<file path="config.mk">
export PLATFORM = ihp-sg13g2
export DESIGN_NAME = gray_ptr_ctrl
export DESIGN_NICKNAME = d
export VERILOG_FILES = /design/src/rtl/pkg_graybin.sv /design/src/rtl/sync_ff.sv /design/src/rtl/gray_ptr_ctrl.sv
export SDC_FILE = /design/constraint.sdc
export NUM_CORES = 1
export LEC_CHECK = 0
export ABC_AREA = 1
export BUFFER_PORTS_ARGS = -buffer_cell sg13g2_buf_1
export CAP_MARGIN = 20
export CORE_MARGIN = 18
export CORE_UTILIZATION = 30
export CTS_BUF_LIST = sg13g2_buf_4 sg13g2_buf_8 sg13g2_buf_16
export CTS_CLUSTER_DIAMETER = 120
export DETAILED_ROUTE_END_ITERATION = 6
export GPL_ROUTABILITY_DRIVEN = 0
export HOLD_SLACK_MARGIN = 0.15
export PLACE_DENSITY = 0.47
export SLEW_MARGIN = 20
export SYNTH_ARGS = -nofsm -noshare
export SYNTH_HDL_FRONTEND = slang
export SYNTH_SLANG_ARGS = --single-unit
</file>
<file path="constraint.sdc">
create_clock -name clk -period 1.3 [get_ports clk]
set_input_delay 0.065 -clock clk [delete_from_list [all_inputs] [get_ports clk]]
set_output_delay 0.065 -clock clk [all_outputs]
set_load 0.03 [all_outputs]
</file>
<file path="src/rtl/pkg_graybin.sv">
// rtl/pkg_graybin.sv - shared FIFO side enum and width-generic Gray/binary conversion
package pkg_graybin;

  typedef enum logic {SIDE_WR = 1'b0, SIDE_RD = 1'b1} fifo_side_e;

  localparam int GB_MAXW = 32;

  // Callers zero-extend into GB_MAXW bits and pass their real width in w.
  function automatic logic [GB_MAXW-1:0] bin2gray(input logic [GB_MAXW-1:0] b, input int w);
    logic [GB_MAXW-1:0] g;
    g = '0;
    for (int i = 0; i < GB_MAXW - 1; i++) begin
      if (i < w - 1)
        g[i] = b[i] ^ b[i+1];
      else if (i == w - 1)
        g[i] = b[i];
    end
    if (w == GB_MAXW)
      g[GB_MAXW-1] = b[GB_MAXW-1];
    return g;
  endfunction

  function automatic logic [GB_MAXW-1:0] gray2bin(input logic [GB_MAXW-1:0] g, input int w);
    logic [GB_MAXW-1:0] b;
    b = '0;
    if (w == GB_MAXW)
      b[GB_MAXW-1] = g[GB_MAXW-1];
    for (int i = GB_MAXW - 2; i >= 0; i--) begin
      if (i == w - 1)
        b[i] = g[i];
      else if (i < w - 1)
        b[i] = b[i+1] ^ g[i];
    end
    return b;
  endfunction

endpackage

</file>
<file path="src/rtl/sync_ff.sv">
// rtl/sync_ff.sv - WIDTH x STAGES flop chain for crossing a Gray pointer into clk
module sync_ff #(
  parameter int WIDTH  = 4,
  parameter int STAGES = 2
) (
  input  logic             clk,
  input  logic             rst_n,
  input  logic [WIDTH-1:0] d,
  output logic [WIDTH-1:0] q
);

  logic [WIDTH-1:0] chain [STAGES];

  always_ff @(posedge clk or negedge rst_n) begin
    if (!rst_n) begin
      for (int i = 0; i < STAGES; i++)
        chain[i] <= '0;
    end else begin
      chain[0] <= d;
      for (int i = 1; i < STAGES; i++)
        chain[i] <= chain[i-1];
    end
  end

  assign q = chain[STAGES-1];

endmodule

</file>
<file path="src/rtl/gray_ptr_ctrl.sv">
// rtl/gray_ptr_ctrl.sv - one-side dual-clock FIFO pointer with synchronised remote pointer and flags
module gray_ptr_ctrl
  import pkg_graybin::*;
#(
  parameter int         DEPTH       = 8,
  parameter fifo_side_e SIDE        = SIDE_WR,
  parameter int         SYNC_STAGES = 2,
  parameter int         ALMOST_TH   = 1,
  localparam int        AW          = $clog2(DEPTH)
) (
  input  logic          clk,
  input  logic          rst_n,
  input  logic          inc,
  input  logic [AW:0]   remote_gptr,
  output logic [AW-1:0] addr,
  output logic [AW:0]   bptr,
  output logic [AW:0]   gptr,
  output logic          flag,
  output logic          almost_flag,
  output logic [AW:0]   level,
  output logic          ovf_err
);

  localparam int  W         = AW + 1;
  localparam logic FLAG_RST = (SIDE == SIDE_RD);

  logic [AW:0] sgptr;
  logic [AW:0] rbin;
  logic [AW:0] bnext;
  logic [AW:0] gnext;
  logic [AW:0] lnext;
  logic        adv;
  logic        flag_next;
  logic        almost_next;

  sync_ff #(
    .WIDTH  (W),
    .STAGES (SYNC_STAGES)
  ) u_sync (
    .clk   (clk),
    .rst_n (rst_n),
    .d     (remote_gptr),
    .q     (sgptr)
  );

  // Flags are computed from next-state values so a local inc is reflected at the same edge.
  always_comb begin
    adv         = inc & ~flag;
    rbin        = W'(gray2bin(32'(sgptr), W));
    bnext       = bptr + W'(adv);
    gnext       = W'(bin2gray(32'(bnext), W));
    lnext       = '0;
    flag_next   = 1'b0;
    almost_next = 1'b0;
    if (SIDE == SIDE_WR) begin
      lnext       = bnext - rbin;
      flag_next   = (lnext == W'(DEPTH));
      almost_next = (lnext >= W'(DEPTH - ALMOST_TH));
    end else begin
      lnext       = rbin - bnext;
      flag_next   = (lnext == '0);
      almost_next = (lnext <= W'(ALMOST_TH));
    end
  end

  always_ff @(posedge clk or negedge rst_n) begin
    if (!rst_n) begin
      bptr        <= '0;
      gptr        <= '0;
      level       <= '0;
      flag        <= FLAG_RST;
      almost_flag <= FLAG_RST;
      ovf_err     <= 1'b0;
    end else begin
      bptr        <= bnext;
      gptr        <= gnext;
      level       <= lnext;
      flag        <= flag_next;
      almost_flag <= almost_next;
      ovf_err     <= inc & flag;
    end
  end

  assign addr = bptr[AW-1:0];

endmodule

</file>
<file path="ihp-sg13g2_excerpts/config.mk">
# Some lines of ihp-sg13g2/config.mk
# A value set with ?= is a default, which the design's own settings replace.
export DONT_USE_CELLS += \
sg13g2_lgcp_1 \
sg13g2_sighold \
sg13g2_slgcp_1 \
sg13g2_dfrbp_2
export MIN_ROUTING_LAYER    ?= Metal2
export MAX_ROUTING_LAYER    ?= Metal5
</file>
<file path="ihp-sg13g2_excerpts/tech.lef">
# Some lines of ihp-sg13g2/lef/sg13g2_tech.lef
LAYER Metal1
  TYPE ROUTING ;
  DIRECTION HORIZONTAL ;
  PITCH 0.42 ;
  WIDTH 0.16 ;
END Metal1
LAYER Metal2
  TYPE ROUTING ;
  DIRECTION VERTICAL ;
  PITCH 0.48 ;
  WIDTH 0.20 ;
END Metal2
LAYER Metal3
  TYPE ROUTING ;
  DIRECTION HORIZONTAL ;
  PITCH 0.42 ;
  WIDTH 0.20 ;
END Metal3
LAYER Metal4
  TYPE ROUTING ;
  DIRECTION VERTICAL ;
  PITCH 0.48 ;
  WIDTH 0.20 ;
END Metal4
LAYER Metal5
  TYPE ROUTING ;
  DIRECTION HORIZONTAL ;
  PITCH 0.42 ;
  WIDTH 0.20 ;
END Metal5
# Some lines of ihp-sg13g2/lef/sg13g2_stdcell.lef
SITE CoreSite
  CLASS CORE ;
  SIZE 0.48 BY 3.78 ;
END CoreSite
</file>
<file path="ihp-sg13g2_excerpts/setRC.tcl">
# Some lines of ihp-sg13g2/setRC.tcl
# Resistance in kohm and capacitance in pF, per um of wire. Final timing uses extracted values instead.
set_layer_rc -layer Metal2 -resistance 2.53519E-03 -capacitance 1.69121E-04
set_layer_rc -layer Metal3 -resistance 1.54329E-03 -capacitance 1.82832E-04
set_layer_rc -layer Metal4 -resistance 6.31424E-04 -capacitance 1.66454E-04
set_layer_rc -layer Metal5 -resistance 6.84051E-04 -capacitance 8.57431E-05
set_wire_rc -signal -resistance 2.07259E-03 -capacitance 1.73072E-04
set_wire_rc -clock -resistance 2.48603E-03 -capacitance 1.44812E-04
</file>
<file path="ihp-sg13g2_excerpts/cells.lib">
/* Parts of the Liberty data used for synthesis and timing (excerpt, values as in the source).
   Cells: for some kinds of gate, the type with the most total area after synthesis (run 1). It also
   covers part of the worst setup path after synthesis (run 1). Delay tables are given for some arcs
   of that path. Other cells, attributes and tables are omitted. */
/* ihp-sg13g2/lib/sg13g2_stdcell_typ_1p20V_25C.lib */
library (sg13g2_stdcell_typ_1p20V_25C) {
  delay_model : table_lookup;
  capacitive_load_unit (1,pf);
  leakage_power_unit : "1pW";
  time_unit : "1ns";
  voltage_unit : "1V";
  input_threshold_pct_fall : 50;
  input_threshold_pct_rise : 50;
  nom_temperature : 25;
  nom_voltage : 1.2;
  output_threshold_pct_fall : 50;
  output_threshold_pct_rise : 50;
  slew_lower_threshold_pct_fall : 20;
  slew_lower_threshold_pct_rise : 20;
  slew_upper_threshold_pct_fall : 80;
  slew_upper_threshold_pct_rise : 80;
  operating_conditions (sg13g2_stdcell_typ_1p20V_25C) {
    process : 1;
    temperature : 25;
    voltage : 1.2;
  }
  lu_table_template (TIMING_DELAY_7x7ds1) {
    variable_1 : input_net_transition;
    variable_2 : total_output_net_capacitance;
  }
  cell (sg13g2_buf_1) {
    area : 7.2576;
    cell_leakage_power : 110.317;
    pin (X) {
      direction : "output";
      function : "A";
    }
    pin (A) {
      direction : "input";
      capacitance : 0.00226339;
      rise_capacitance : 0.00229273;
      fall_capacitance : 0.00223405;
    }
  }
  cell (sg13g2_dfrbpq_1) {
    area : 48.9888;
    cell_leakage_power : 510.516;
    pin (Q) {
      direction : "output";
      function : "IQ";
      timing () {
        related_pin : "CLK";
        timing_sense : non_unate;
        timing_type : rising_edge;
        cell_rise (TIMING_DELAY_7x7ds1) {
          index_1 ("0.0186, 0.0966, 0.174, 0.3294, 0.6408, 1.263, 2.5074");
          index_2 ("0.001, 0.0234, 0.039, 0.0648, 0.108, 0.18, 0.3");
          values ( \
            "0.156312, 0.221556, 0.264872, 0.336742, 0.456284, 0.655461, 0.98727", \
            "0.193883, 0.259702, 0.303134, 0.374646, 0.494267, 0.693571, 1.02603", \
            "0.219552, 0.28525, 0.328671, 0.400172, 0.519756, 0.718981, 1.05283", \
            "0.258003, 0.323679, 0.367198, 0.438686, 0.558207, 0.75734, 1.0894", \
            "0.313349, 0.378983, 0.422406, 0.494019, 0.613563, 0.812697, 1.14462", \
            "0.389671, 0.455303, 0.498808, 0.570266, 0.689911, 0.889149, 1.22102", \
            "0.492522, 0.55849, 0.601935, 0.673454, 0.793027, 0.992345, 1.32417" \
          );
        }
      }
    }
    pin (CLK) {
      direction : "input";
      capacitance : 0.00276968;
      rise_capacitance : 0.00296935;
      fall_capacitance : 0.00253673;
    }
    pin (D) {
      direction : "input";
      capacitance : 0.00141962;
      rise_capacitance : 0.00140953;
      fall_capacitance : 0.00142972;
    }
    pin (RESET_B) {
      direction : "input";
      capacitance : 0.00508666;
      rise_capacitance : 0.00509659;
      fall_capacitance : 0.00507838;
    }
    ff (IQ,IQN) {
      clear : "RESET_B'";
      clocked_on : "CLK";
      next_state : "D";
    }
  }
  cell (sg13g2_inv_1) {
    area : 5.4432;
    cell_leakage_power : 63.0032;
    pin (Y) {
      direction : "output";
      function : "!(A)";
    }
    pin (A) {
      direction : "input";
      capacitance : 0.00286745;
      rise_capacitance : 0.0029192;
      fall_capacitance : 0.00281571;
    }
  }
  cell (sg13g2_nand2_1) {
    area : 7.2576;
    cell_leakage_power : 81.2456;
    pin (Y) {
      direction : "output";
      function : "!(A*B)";
      timing () {
        related_pin : "A";
        timing_sense : negative_unate;
        timing_type : combinational;
        cell_rise (TIMING_DELAY_7x7ds1) {
          index_1 ("0.0186, 0.0966, 0.174, 0.3294, 0.6408, 1.263, 2.5074");
          index_2 ("0.001, 0.0234, 0.039, 0.0648, 0.108, 0.18, 0.3");
          values ( \
            "0.022718, 0.0868603, 0.130096, 0.20142, 0.320847, 0.520133, 0.85146", \
            "0.0437056, 0.129513, 0.174291, 0.246105, 0.365471, 0.565524, 0.89649", \
            "0.0541793, 0.163308, 0.213434, 0.287968, 0.407899, 0.606988, 0.938816", \
            "0.0673349, 0.215685, 0.278617, 0.36541, 0.493274, 0.695091, 1.0268", \
            "0.0822709, 0.29173, 0.37664, 0.49014, 0.644312, 0.865312, 1.20561", \
            "0.0964593, 0.388683, 0.511224, 0.665425, 0.871485, 1.1448, 1.53076", \
            "0.10454, 0.507495, 0.681373, 0.905076, 1.19194, 1.56387, 2.05647" \
          );
        }
      }
    }
    pin (A) {
      direction : "input";
      capacitance : 0.00288593;
      rise_capacitance : 0.00292764;
      fall_capacitance : 0.00284422;
    }
    pin (B) {
      direction : "input";
      capacitance : 0.00297812;
      rise_capacitance : 0.00309603;
      fall_capacitance : 0.0028602;
    }
  }
  cell (sg13g2_xnor2_1) {
    area : 14.5152;
    cell_leakage_power : 194.767;
    pin (Y) {
      direction : "output";
      function : "!(A^B)";
    }
    pin (A) {
      direction : "input";
      capacitance : 0.00562179;
      rise_capacitance : 0.00565498;
      fall_capacitance : 0.0055886;
    }
    pin (B) {
      direction : "input";
      capacitance : 0.00508831;
      rise_capacitance : 0.00510961;
      fall_capacitance : 0.00506701;
    }
  }
}
</file>
=== The excerpt's cells in the synthesized netlist (run 1) ===
{| class="wikitable"
|+ Instances and area
! library cell !! count !! area of all instances (um^2)
|-
| dfrbpq_1 || 22 || 1,077.8
|-
| xnor2_1 || 9 || 130.6
|-
| nand2_1 || 12 || 87.1
|-
| inv_1 || 11 || 59.9
|-
| buf_1 || 4 || 29.0
|-
| types not in the excerpt (12) || 26 || 268.5
|-
| total || 84 || 1,652.9
|}

=== Slew, load and delay along the worst setup path after synthesis (run 1) ===
Ideal clock, no wire load.

* Path kind: register -> register
* Launch clock arrival: 0.0000 ns

{| class="wikitable"
|+ Arc by arc
! library cell !! pins !! edge in and out !! input slew (ns) !! fanout !! output load (pF) !! cell delay (ns)
|-
| dfrbpq_1 || CLK -> Q || rise -> rise || 0.0000 || 4 || 0.0411 || 0.2615
|-
| nand3_1 || B -> Y || rise -> fall || 0.1739 || 3 || 0.0104 || 0.1629
|-
| xnor2_1 || B -> Y || fall -> rise || 0.1240 || 4 || 0.0168 || 0.1854
|-
| xnor2_1 || A -> Y || rise -> rise || 0.1759 || 2 || 0.0088 || 0.1504
|-
| nand2_1 || B -> Y || rise -> fall || 0.1151 || 1 || 0.0055 || 0.0851
|-
| nand2_2 || A -> Y || fall -> rise || 0.0544 || 2 || 0.0081 || 0.0410
|-
| nand2_1 || A -> Y || rise -> fall || 0.0388 || 2 || 0.0057 || 0.0567
|-
| nand2_1 || A -> Y || fall -> rise || 0.0569 || 1 || 0.0057 || 0.0487
|-
| nand2_2 || A -> Y || rise -> fall || 0.0419 || 1 || 0.0055 || 0.0445
|-
| nand2_2 || A -> Y || fall -> rise || 0.0333 || 3 || 0.0117 || 0.0404
|-
| nand2_1 || A -> Y || rise -> fall || 0.0470 || 1 || 0.0014 || 0.0404
|}

* Arrival: 1.1169 ns
* Required time: 1.1798 ns
* Path slack: 0.0629 ns

==> summary.md, run 1 <==
| Metric | Value |
|---|---|
| Post-layout minimum cycle time | `1220 ps` |
| DR WL/cell | `19.3 um` |
| MaxCap Viol Count | `0` |
| Critical path data required time | `1380 ps` |
| RSZ-0062 raised after global routing | `yes` |
| Relative slew slack | `91.1%` |
| Status | `complete, no violations` |
| Post-synth net total | `91` |
| Die span in x | `110 um` |
| Post-layout util | `39.1%` |
| Synth top area share | `65.2%` |
| Hold EP | `bptr[0]` |
| Simple-gate area share of the yosys netlist | `17.7%` |
| Critical Path AT | `1300 ps` |
| Largest net degree at the start of global routing | `9` |
| Tapcell count | `0` |
| First-pass GRT wire length | `3960 um` |
| Max incr delay on CP | `200 ps` |
| Setup violators final | `0` |
| Vias per cell | `4.69` |
| Vias | `610` |
| Area after DPL | `1820 um2` |
| CP Capture Type | `flop` |
| Max-fanout violation count | `0` |
| CTS sink cnt | `22` |
| Leak | `211 nW` |
| H-tree levels | `2` |
| Drc violations | `0` |
| Initial DRC count | `50` |
| WS Path Type | `reg2reg` |
| Die ar. | `12100 um2` |
| Hold wc startpoint | `inc` |
| Core area | `5310 um2` |
| Min-Delay Path Depth | `3` |
| Slew Viols, Final | `0` |
| Pwr/cell area | `1250 nW/um2` |
| Xor and xnor area share after synthesis | `8.78%` |
| Worst-path cell chain | `inv_4 > nand3_1 > buf_1 > o21ai_1 > nand2_2 > xnor2_1 > buf_1 > xor2_1 > nand2_1 > nand2_1` |
| Worst Skew | `3.92 ps` |
| Mux cell area share after synthesis | `0%` |
| Post-Route Setup TNS | `0 ps` |
| Most common cell in the synthesized netlist | `dfrbpq_1` |
| Syn Inst Count | `84` |
| Synth Register Bits | `22` |
| Startpoint types | `flop` |
| Insertion delay to the later sink of the worst-skew pair | `190 ps` |
| Distinct cells, synth | `17` |
| Nets | `137` |
| Slowest stage cell on the critical path | `dfrbpq_2` |
| FP Rows | `19` |
| Die Ht | `110 um` |
| Synthesized area per cell | `19.7 um2` |
| Largest family of logic cells by synthesized area | `simple AND/OR/NAND/NOR gates` |
| Clk buf depth | `2` |
| Top_reg_cell synth | `dfrbpq_1` |
| Layout fillers | `344` |
| CTS clock-pin slew for the worst setup and hold paths | `40 ps` |
| Worst r2r path cells | `10` |
| Yosys top cell by area | `dfrbpq_1` |
| Final hold vios | `0` |
| DP HPWL | `1890 um` |
| Sequential fraction of the synthesis area | `65.2%` |
| Dpl cells | `107` |
| Routed wire length | `2520 um` |
| Commonest cells post-synth | `dfrbpq_1 (22), nand2_1 (12), inv_1 (11)` |
| # diodes | `0` |
| Gr usage total | `3.13%` |
| Reg-to-Reg Start | `flag` |
| DRT Pass-1 Iters | `3` |
| Final instance area | `2070 um2` |
| IO Port Bufs | `24` |
| Worst Hold Class | `in2reg` |
| Fmax | `818 MHz` |
| Post-route insts no fill | `130` |
| Area contributors post-synth | `dfrbpq_1 (65%), xnor2_1 (7.9%), nand2_1 (5.3%), nand2_2 (5.3%), inv_1 (3.6%)` |
| Antenna violations before repair | `0` |
| I/O pins | `25` |
| Worst Path Buf+Inv | `3` |
| Reg-to-reg endpoint | `almost_flag` |
| Register-to-Register Setup Slack | `80 ps` |
| Compound-Gate Fraction of Synth Area | `1.87%` |
| Crit-path max FO | `3` |
| VDD IR-drop max | `6.75 mV` |
| Period utilisation layout | `94.0%` |
| CTS Buf Count | `5` |
| Initial standard-cell utilization of the core | `31.1%` |
| Worst slew pin tran | `224 ps` |
| CTS tree | `built` |
| Clock root buffer | `buf_4` |
| DRT antenna net count | `0` |
| Global route overflow | `0` |
| Vias in the first global route | `633` |
| Yosys warns | `1` |
| CP top delay family | `simple AND/OR/NAND/NOR gates` |
| Area delta synth->final | `25.5%` |
| Fraction of layout cells with a size suffix above 1 | `15.4%` |
| Post-synthesis instance area | `1650 um2` |
registers in the layout (all words and copies together), names as in the netlist:
register,cells
level,4
flag,1
gptr,3
bptr,4
u_sync.q,4
almost_flag,1
u_sync.chain,4
ovf_err,1
layer usage:
metal	share of wire [%]	wire length [um]	GRT usage [%]	up-vias
Metal1	-	-	-	365
Metal2	55	1390	7.83	243
Metal3	44	1120	5.04	2
Metal4	0.44	11	0	0
Metal5	0	0	0	-
worst max path at each step:
stage               depth (start not counted)          end    start
floorplan                                  10  almost_flag  bptr[0]
global route                                9         flag     flag
global placement                           11  almost_flag     flag
finish                                     10  almost_flag     flag
CTS                                        10         flag  bptr[0]
detailed placement                         10  almost_flag  bptr[0]
what timing repair did:
action / in CTS / in global routing
endpoints found under the setup margin: 0 / 3
resized for setup: 0 / 4
hold buffers: 5 / 0
hold endpoints to repair: 5 / 0
setup buffers: 0 / 11
worst reg2reg max path: stages (launching register included):
cell and delay [ps]:
dfrbpq_2 200, inv_4 30, nand3_1 120, buf_1 100
o21ai_1 110, nand2_2 80, xnor2_1 140, buf_1 110
xor2_1 120, nand2_1 70, nand2_1 40
through the flow:
stage / power, W / hold slack, ps / setup slack (ps)
6_report: 0.00259 / 152 / 78.2
5_1_grt: 0.00276 / 183 / -33.9
4_1_cts: 0.00253 / 161 / 1.36
3_5_place_dp: 0.00223 / 149 / 17.3
3_3_place_gp: 0.00222 / 151 / 23.7
2_1_floorplan: 0.00199 / 97.2 / 62.9
cell usage in the layout (no fill, tap or decap), drive strengths merged:
cell type / netlist / final
dlygate4sd3: 0 / 5
nand3: 5 / 5
nor2b: 3 / 3
xnor2: 9 / 9
nand2: 20 / 20
o21ai: 2 / 2
buf: 4 / 43
a21o: 1 / 1
nand3b: 1 / 1
dfrbpq: 22 / 22
nand4: 1 / 1
nand2b: 2 / 2
inv: 13 / 15
xor2: 1 / 1
report_power, final:
part,internal (W),switching [W]
logic,0.000378,0.000637
registers,0.00122,0.0000584
clock network,0.000146,0.000141
total,0.00175,0.000836
layout make-up:
| cell class | instances | area, um2 | share of cell area (%) |
|---|---|---|---|
| Clock buffer | 5 | 72.6 | 3.50 |
| Clock inverter | 2 | 10.9 | 0.525 |
| Inverter | 13 | 79.8 | 3.85 |
| Multi-Input combinational cell | 45 | 472 | 22.7 |
| Sequential cell | 22 | 1080 | 52.1 |
| Timing Repair Buffer | 43 | 357 | 17.2 |
cells by family after synthesis:
group | count (synthesis)
XOR/XNOR | 10
AO/OA/AOI/OAI | 3
buffers and inverters | 17
flip-flops | 22
AND/OR/NAND/NOR | 32
Note: power is estimated with default switching activity, not from simulation.
==> inputs of run 2 (changes only) <==
clock period = 1.4 ns   (was 1.3 ns; I/O delays follow)
==> run 2 against run 1 <==
Compared with the run above:
- critical path depth down 2
- fmax down 2.3%
- combinational power down 11%
- final cell count down 4.6%
==> summary.md, run 2 (synthesis results as in run 1) <==
| Metric | Value |
|---|---|
| # diodes | `0 (unchanged)` |
| Worst Hold Class | `in2reg` |
| Die ar. | `12100 um2 (unchanged)` |
| Worst slew pin tran | `224 ps (+0.185 ps)` |
| Routed wire length | `2330 um (-7.4%)` |
| Crit-path max FO | `4 (+1)` |
| Worst-path cell chain | `inv_4 > nand3_1 > nand3b_1 > nand2_2 > xnor2_1 > nand4_1 > nor2b_1 > nor2b_2` |
| WS Path Type | `reg2reg` |
| Vias per cell | `4.90 (+4.3%)` |
| Post-route insts no fill | `124 (-4.6%)` |
| DRT Pass-1 Iters | `4 (+1)` |
| Switching Share | `32.2% (-0.13 points)` |
| Clock root buffer | `buf_4` |
| Most common cell after layout, fill and taps aside | `buf_1` |
| Period utilisation layout | `89.3% (-4.7 points)` |
| Layout fillers | `340 (-1.2%)` |
| Internal power | `0.00159 W (-9.1%)` |
| Dpl cells | `107 (unchanged)` |
| Area after DPL | `1820 um2 (unchanged)` |
| Critical Path AT | `1320 ps (+20 ps)` |
| Pwr/cell area | `1160 nW/um2 (-7.1%)` |
| Post-layout minimum cycle time | `1250 ps (+28.2 ps)` |
| Die span in x | `110 um (unchanged)` |
| Nets | `131 (-4.4%)` |
| DP HPWL | `1870 um (-0.60%)` |
| I/O pins | `25 (unchanged)` |
| MaxCap Viol Count | `0 (unchanged)` |
| DRT Metal2 WL | `1180 um (-15%)` |
| Setup ws final | `150 ps (+71.8 ps)` |
| Slew Viols, Final | `0 (unchanged)` |
| Relative slew slack | `91.1% (about the same)` |
| Leak | `215 nW (+1.8%)` |
| VDD IR-drop max | `5.11 mV (-24%)` |
| Core area | `5310 um2 (unchanged)` |
| Status | `complete, no violations` |
| Tapcell count | `0 (unchanged)` |
| Global route overflow | `0 (unchanged)` |
| First-pass GRT wire length | `3920 um (-0.91%)` |
| Clk buf depth | `2 (unchanged)` |
| Largest net degree at the start of global routing | `9 (unchanged)` |
| CTS clock-pin slew for the worst setup and hold paths | `40 ps (about the same)` |
| Antenna violations before repair | `0 (unchanged)` |
| Comb pwr share | `38.1% (-1.2 points)` |
| Metal3 WL | `1140 um (+2.6%)` |
| Final instance area | `2020 um2 (-2.4%)` |
| Clock Power Share | `11.3% (+0.2 points)` |
| Critical path data required time | `1470 ps (+90 ps)` |
| H-tree levels | `2 (unchanged)` |
| Share of power burned in registers | `50.5% (+0.9 points)` |
| DR WL/cell | `18.8 um (-2.9%)` |
| Max-fanout violation count | `0 (unchanged)` |
| RSZ-0062 raised after global routing | `no` |
| Max incr delay on CP | `210 ps (about the same)` |
| Vias in the first global route | `647 (+2.2%)` |
| CTS sink cnt | `22 (unchanged)` |
| Insertion delay to the later sink of the worst-skew pair | `190 ps (about the same)` |
| IO Port Bufs | `24 (unchanged)` |
| Metal4 wire len | `7 um (-36%)` |
| Die Ht | `110 um (unchanged)` |
| Vias | `607 (-0.49%)` |
| Fraction of layout cells with a size suffix above 1 | `13.7% (-1.7 points)` |
| Commonest cells after routing, fill and taps aside | `buf_1 (32), dfrbpq_1 (22), inv_1 (13)` |
| Area delta synth->final | `22.5%` |
| Worst Skew | `1.88 ps (-2.04 ps)` |
| Sw power | `0.000756 W (-9.6%)` |
| Place WS | `92.9 ps (+75.6 ps)` |
| Initial DRC count | `30 (-40%)` |
| CTS Buf Count | `5 (unchanged)` |
| Startpoint types | `flop` |
| Gr usage total | `3.13% (unchanged)` |
| Setup violators final | `0 (unchanged)` |
| Slowest stage cell on the critical path | `dfrbpq_1` |
| DRT antenna net count | `0 (unchanged)` |
| Fmax | `800 MHz (-2.3%)` |
| Final hold vios | `0 (unchanged)` |
| CP Capture Type | `flop` |
| Drc violations | `0 (unchanged)` |
| CTS tree | `built` |
| FP Rows | `19 (unchanged)` |
| Initial standard-cell utilization of the core | `31.1% (unchanged)` |
| Post-Route Setup TNS | `0 ps (unchanged)` |
[run 2: cell types whose count changed in the layout (fill, tap and decap cells not counted)]
cell | before | now
dfrbpq_1 | 20 | 22
dfrbpq_2 | 2 | 0
inv_2 | 2 | 1
buf_1 | 38 | 32
inv_1 | 12 | 13
[run 2: layout make-up]
type / count / area (um2) / share of cell area, %
clock buffers: 5 / 72.6 / 3.58
clock inverters: 2 / 10.9 / 0.538
flip-flops and latches: 22 / 1080 / 53.2
multi-input cells: 45 / 472 / 23.3
repair buffers: 37 / 314 / 15.5
inverters: 13 / 78.0 / 3.85
[run 2: metrics by stage]
| stage | hold slack (ps) | power [W] | util (%) |
|---|---|---|---|
| 2_1_floorplan | 102 | 0.00185 | - |
| 3_3_place_gp | 157 | 0.00206 | 34.3 |
| 3_5_place_dp | 154 | 0.00206 | 34.3 |
| 4_1_cts | 166 | 0.00234 | 37.4 |
| 5_1_grt | 178 | 0.00250 | 38.1 |
| 6_report | 164 | 0.00235 | 38.1 |
[run 2: power groups by stage]
stage,Combinational (W),Sequential [W],Clock [W]
final,0.000894,0.00119,0.000266
after global routing,0.000995,0.00120,0.000305
after CTS,0.000872,0.00119,0.000278
after detailed placement,0.000860,0.00120,0
after global placement,0.000868,0.00119,0
after floorplan,0.000490,0.00136,0
[run 2: per-layer routing]
metal / up-vias / part of all wire [%] / track usage, %
Metal5: - / 0 / 0
Metal4: 0 / 0.30 / 0
Metal1: 347 / - / -
Metal2: 256 / 51 / 7.55
Metal3: 4 / 49 / 5.24
[run 2: path summary, 6_finish.rpt]
path | startpoint | to | slack, ps | cells past startpoint
setup / recovery | flag | flag | 150 | 8
max in group asynchronous | rst_n | u_sync.q[3] | 850 | 3
setup reg to reg | flag | flag | 150 | 8
hold / removal | inc | bptr[0] | 160 | 3
hold reg to reg | u_sync.chain[7] | u_sync.q[3] | 200 | 0
min in group asynchronous | rst_n | u_sync.chain[4] | 170 | 1
[run 2: what timing repair did]
action                                  4_1_cts  5_1_grt
setup buffers                                 0        5
gates resized for setup                       0        1
endpoints found under the setup margin        0        3
endpoints found under the hold margin         5        0
hold buffers                                  5        0
[run 2: worst max-delay path: cells and delay by family, from the launching register on]
kind / cells / cell delay, ps
xor+xnor: 1 / 170
flops: 1 / 210
buf+inv: 1 / 30
simple gates: 6 / 720
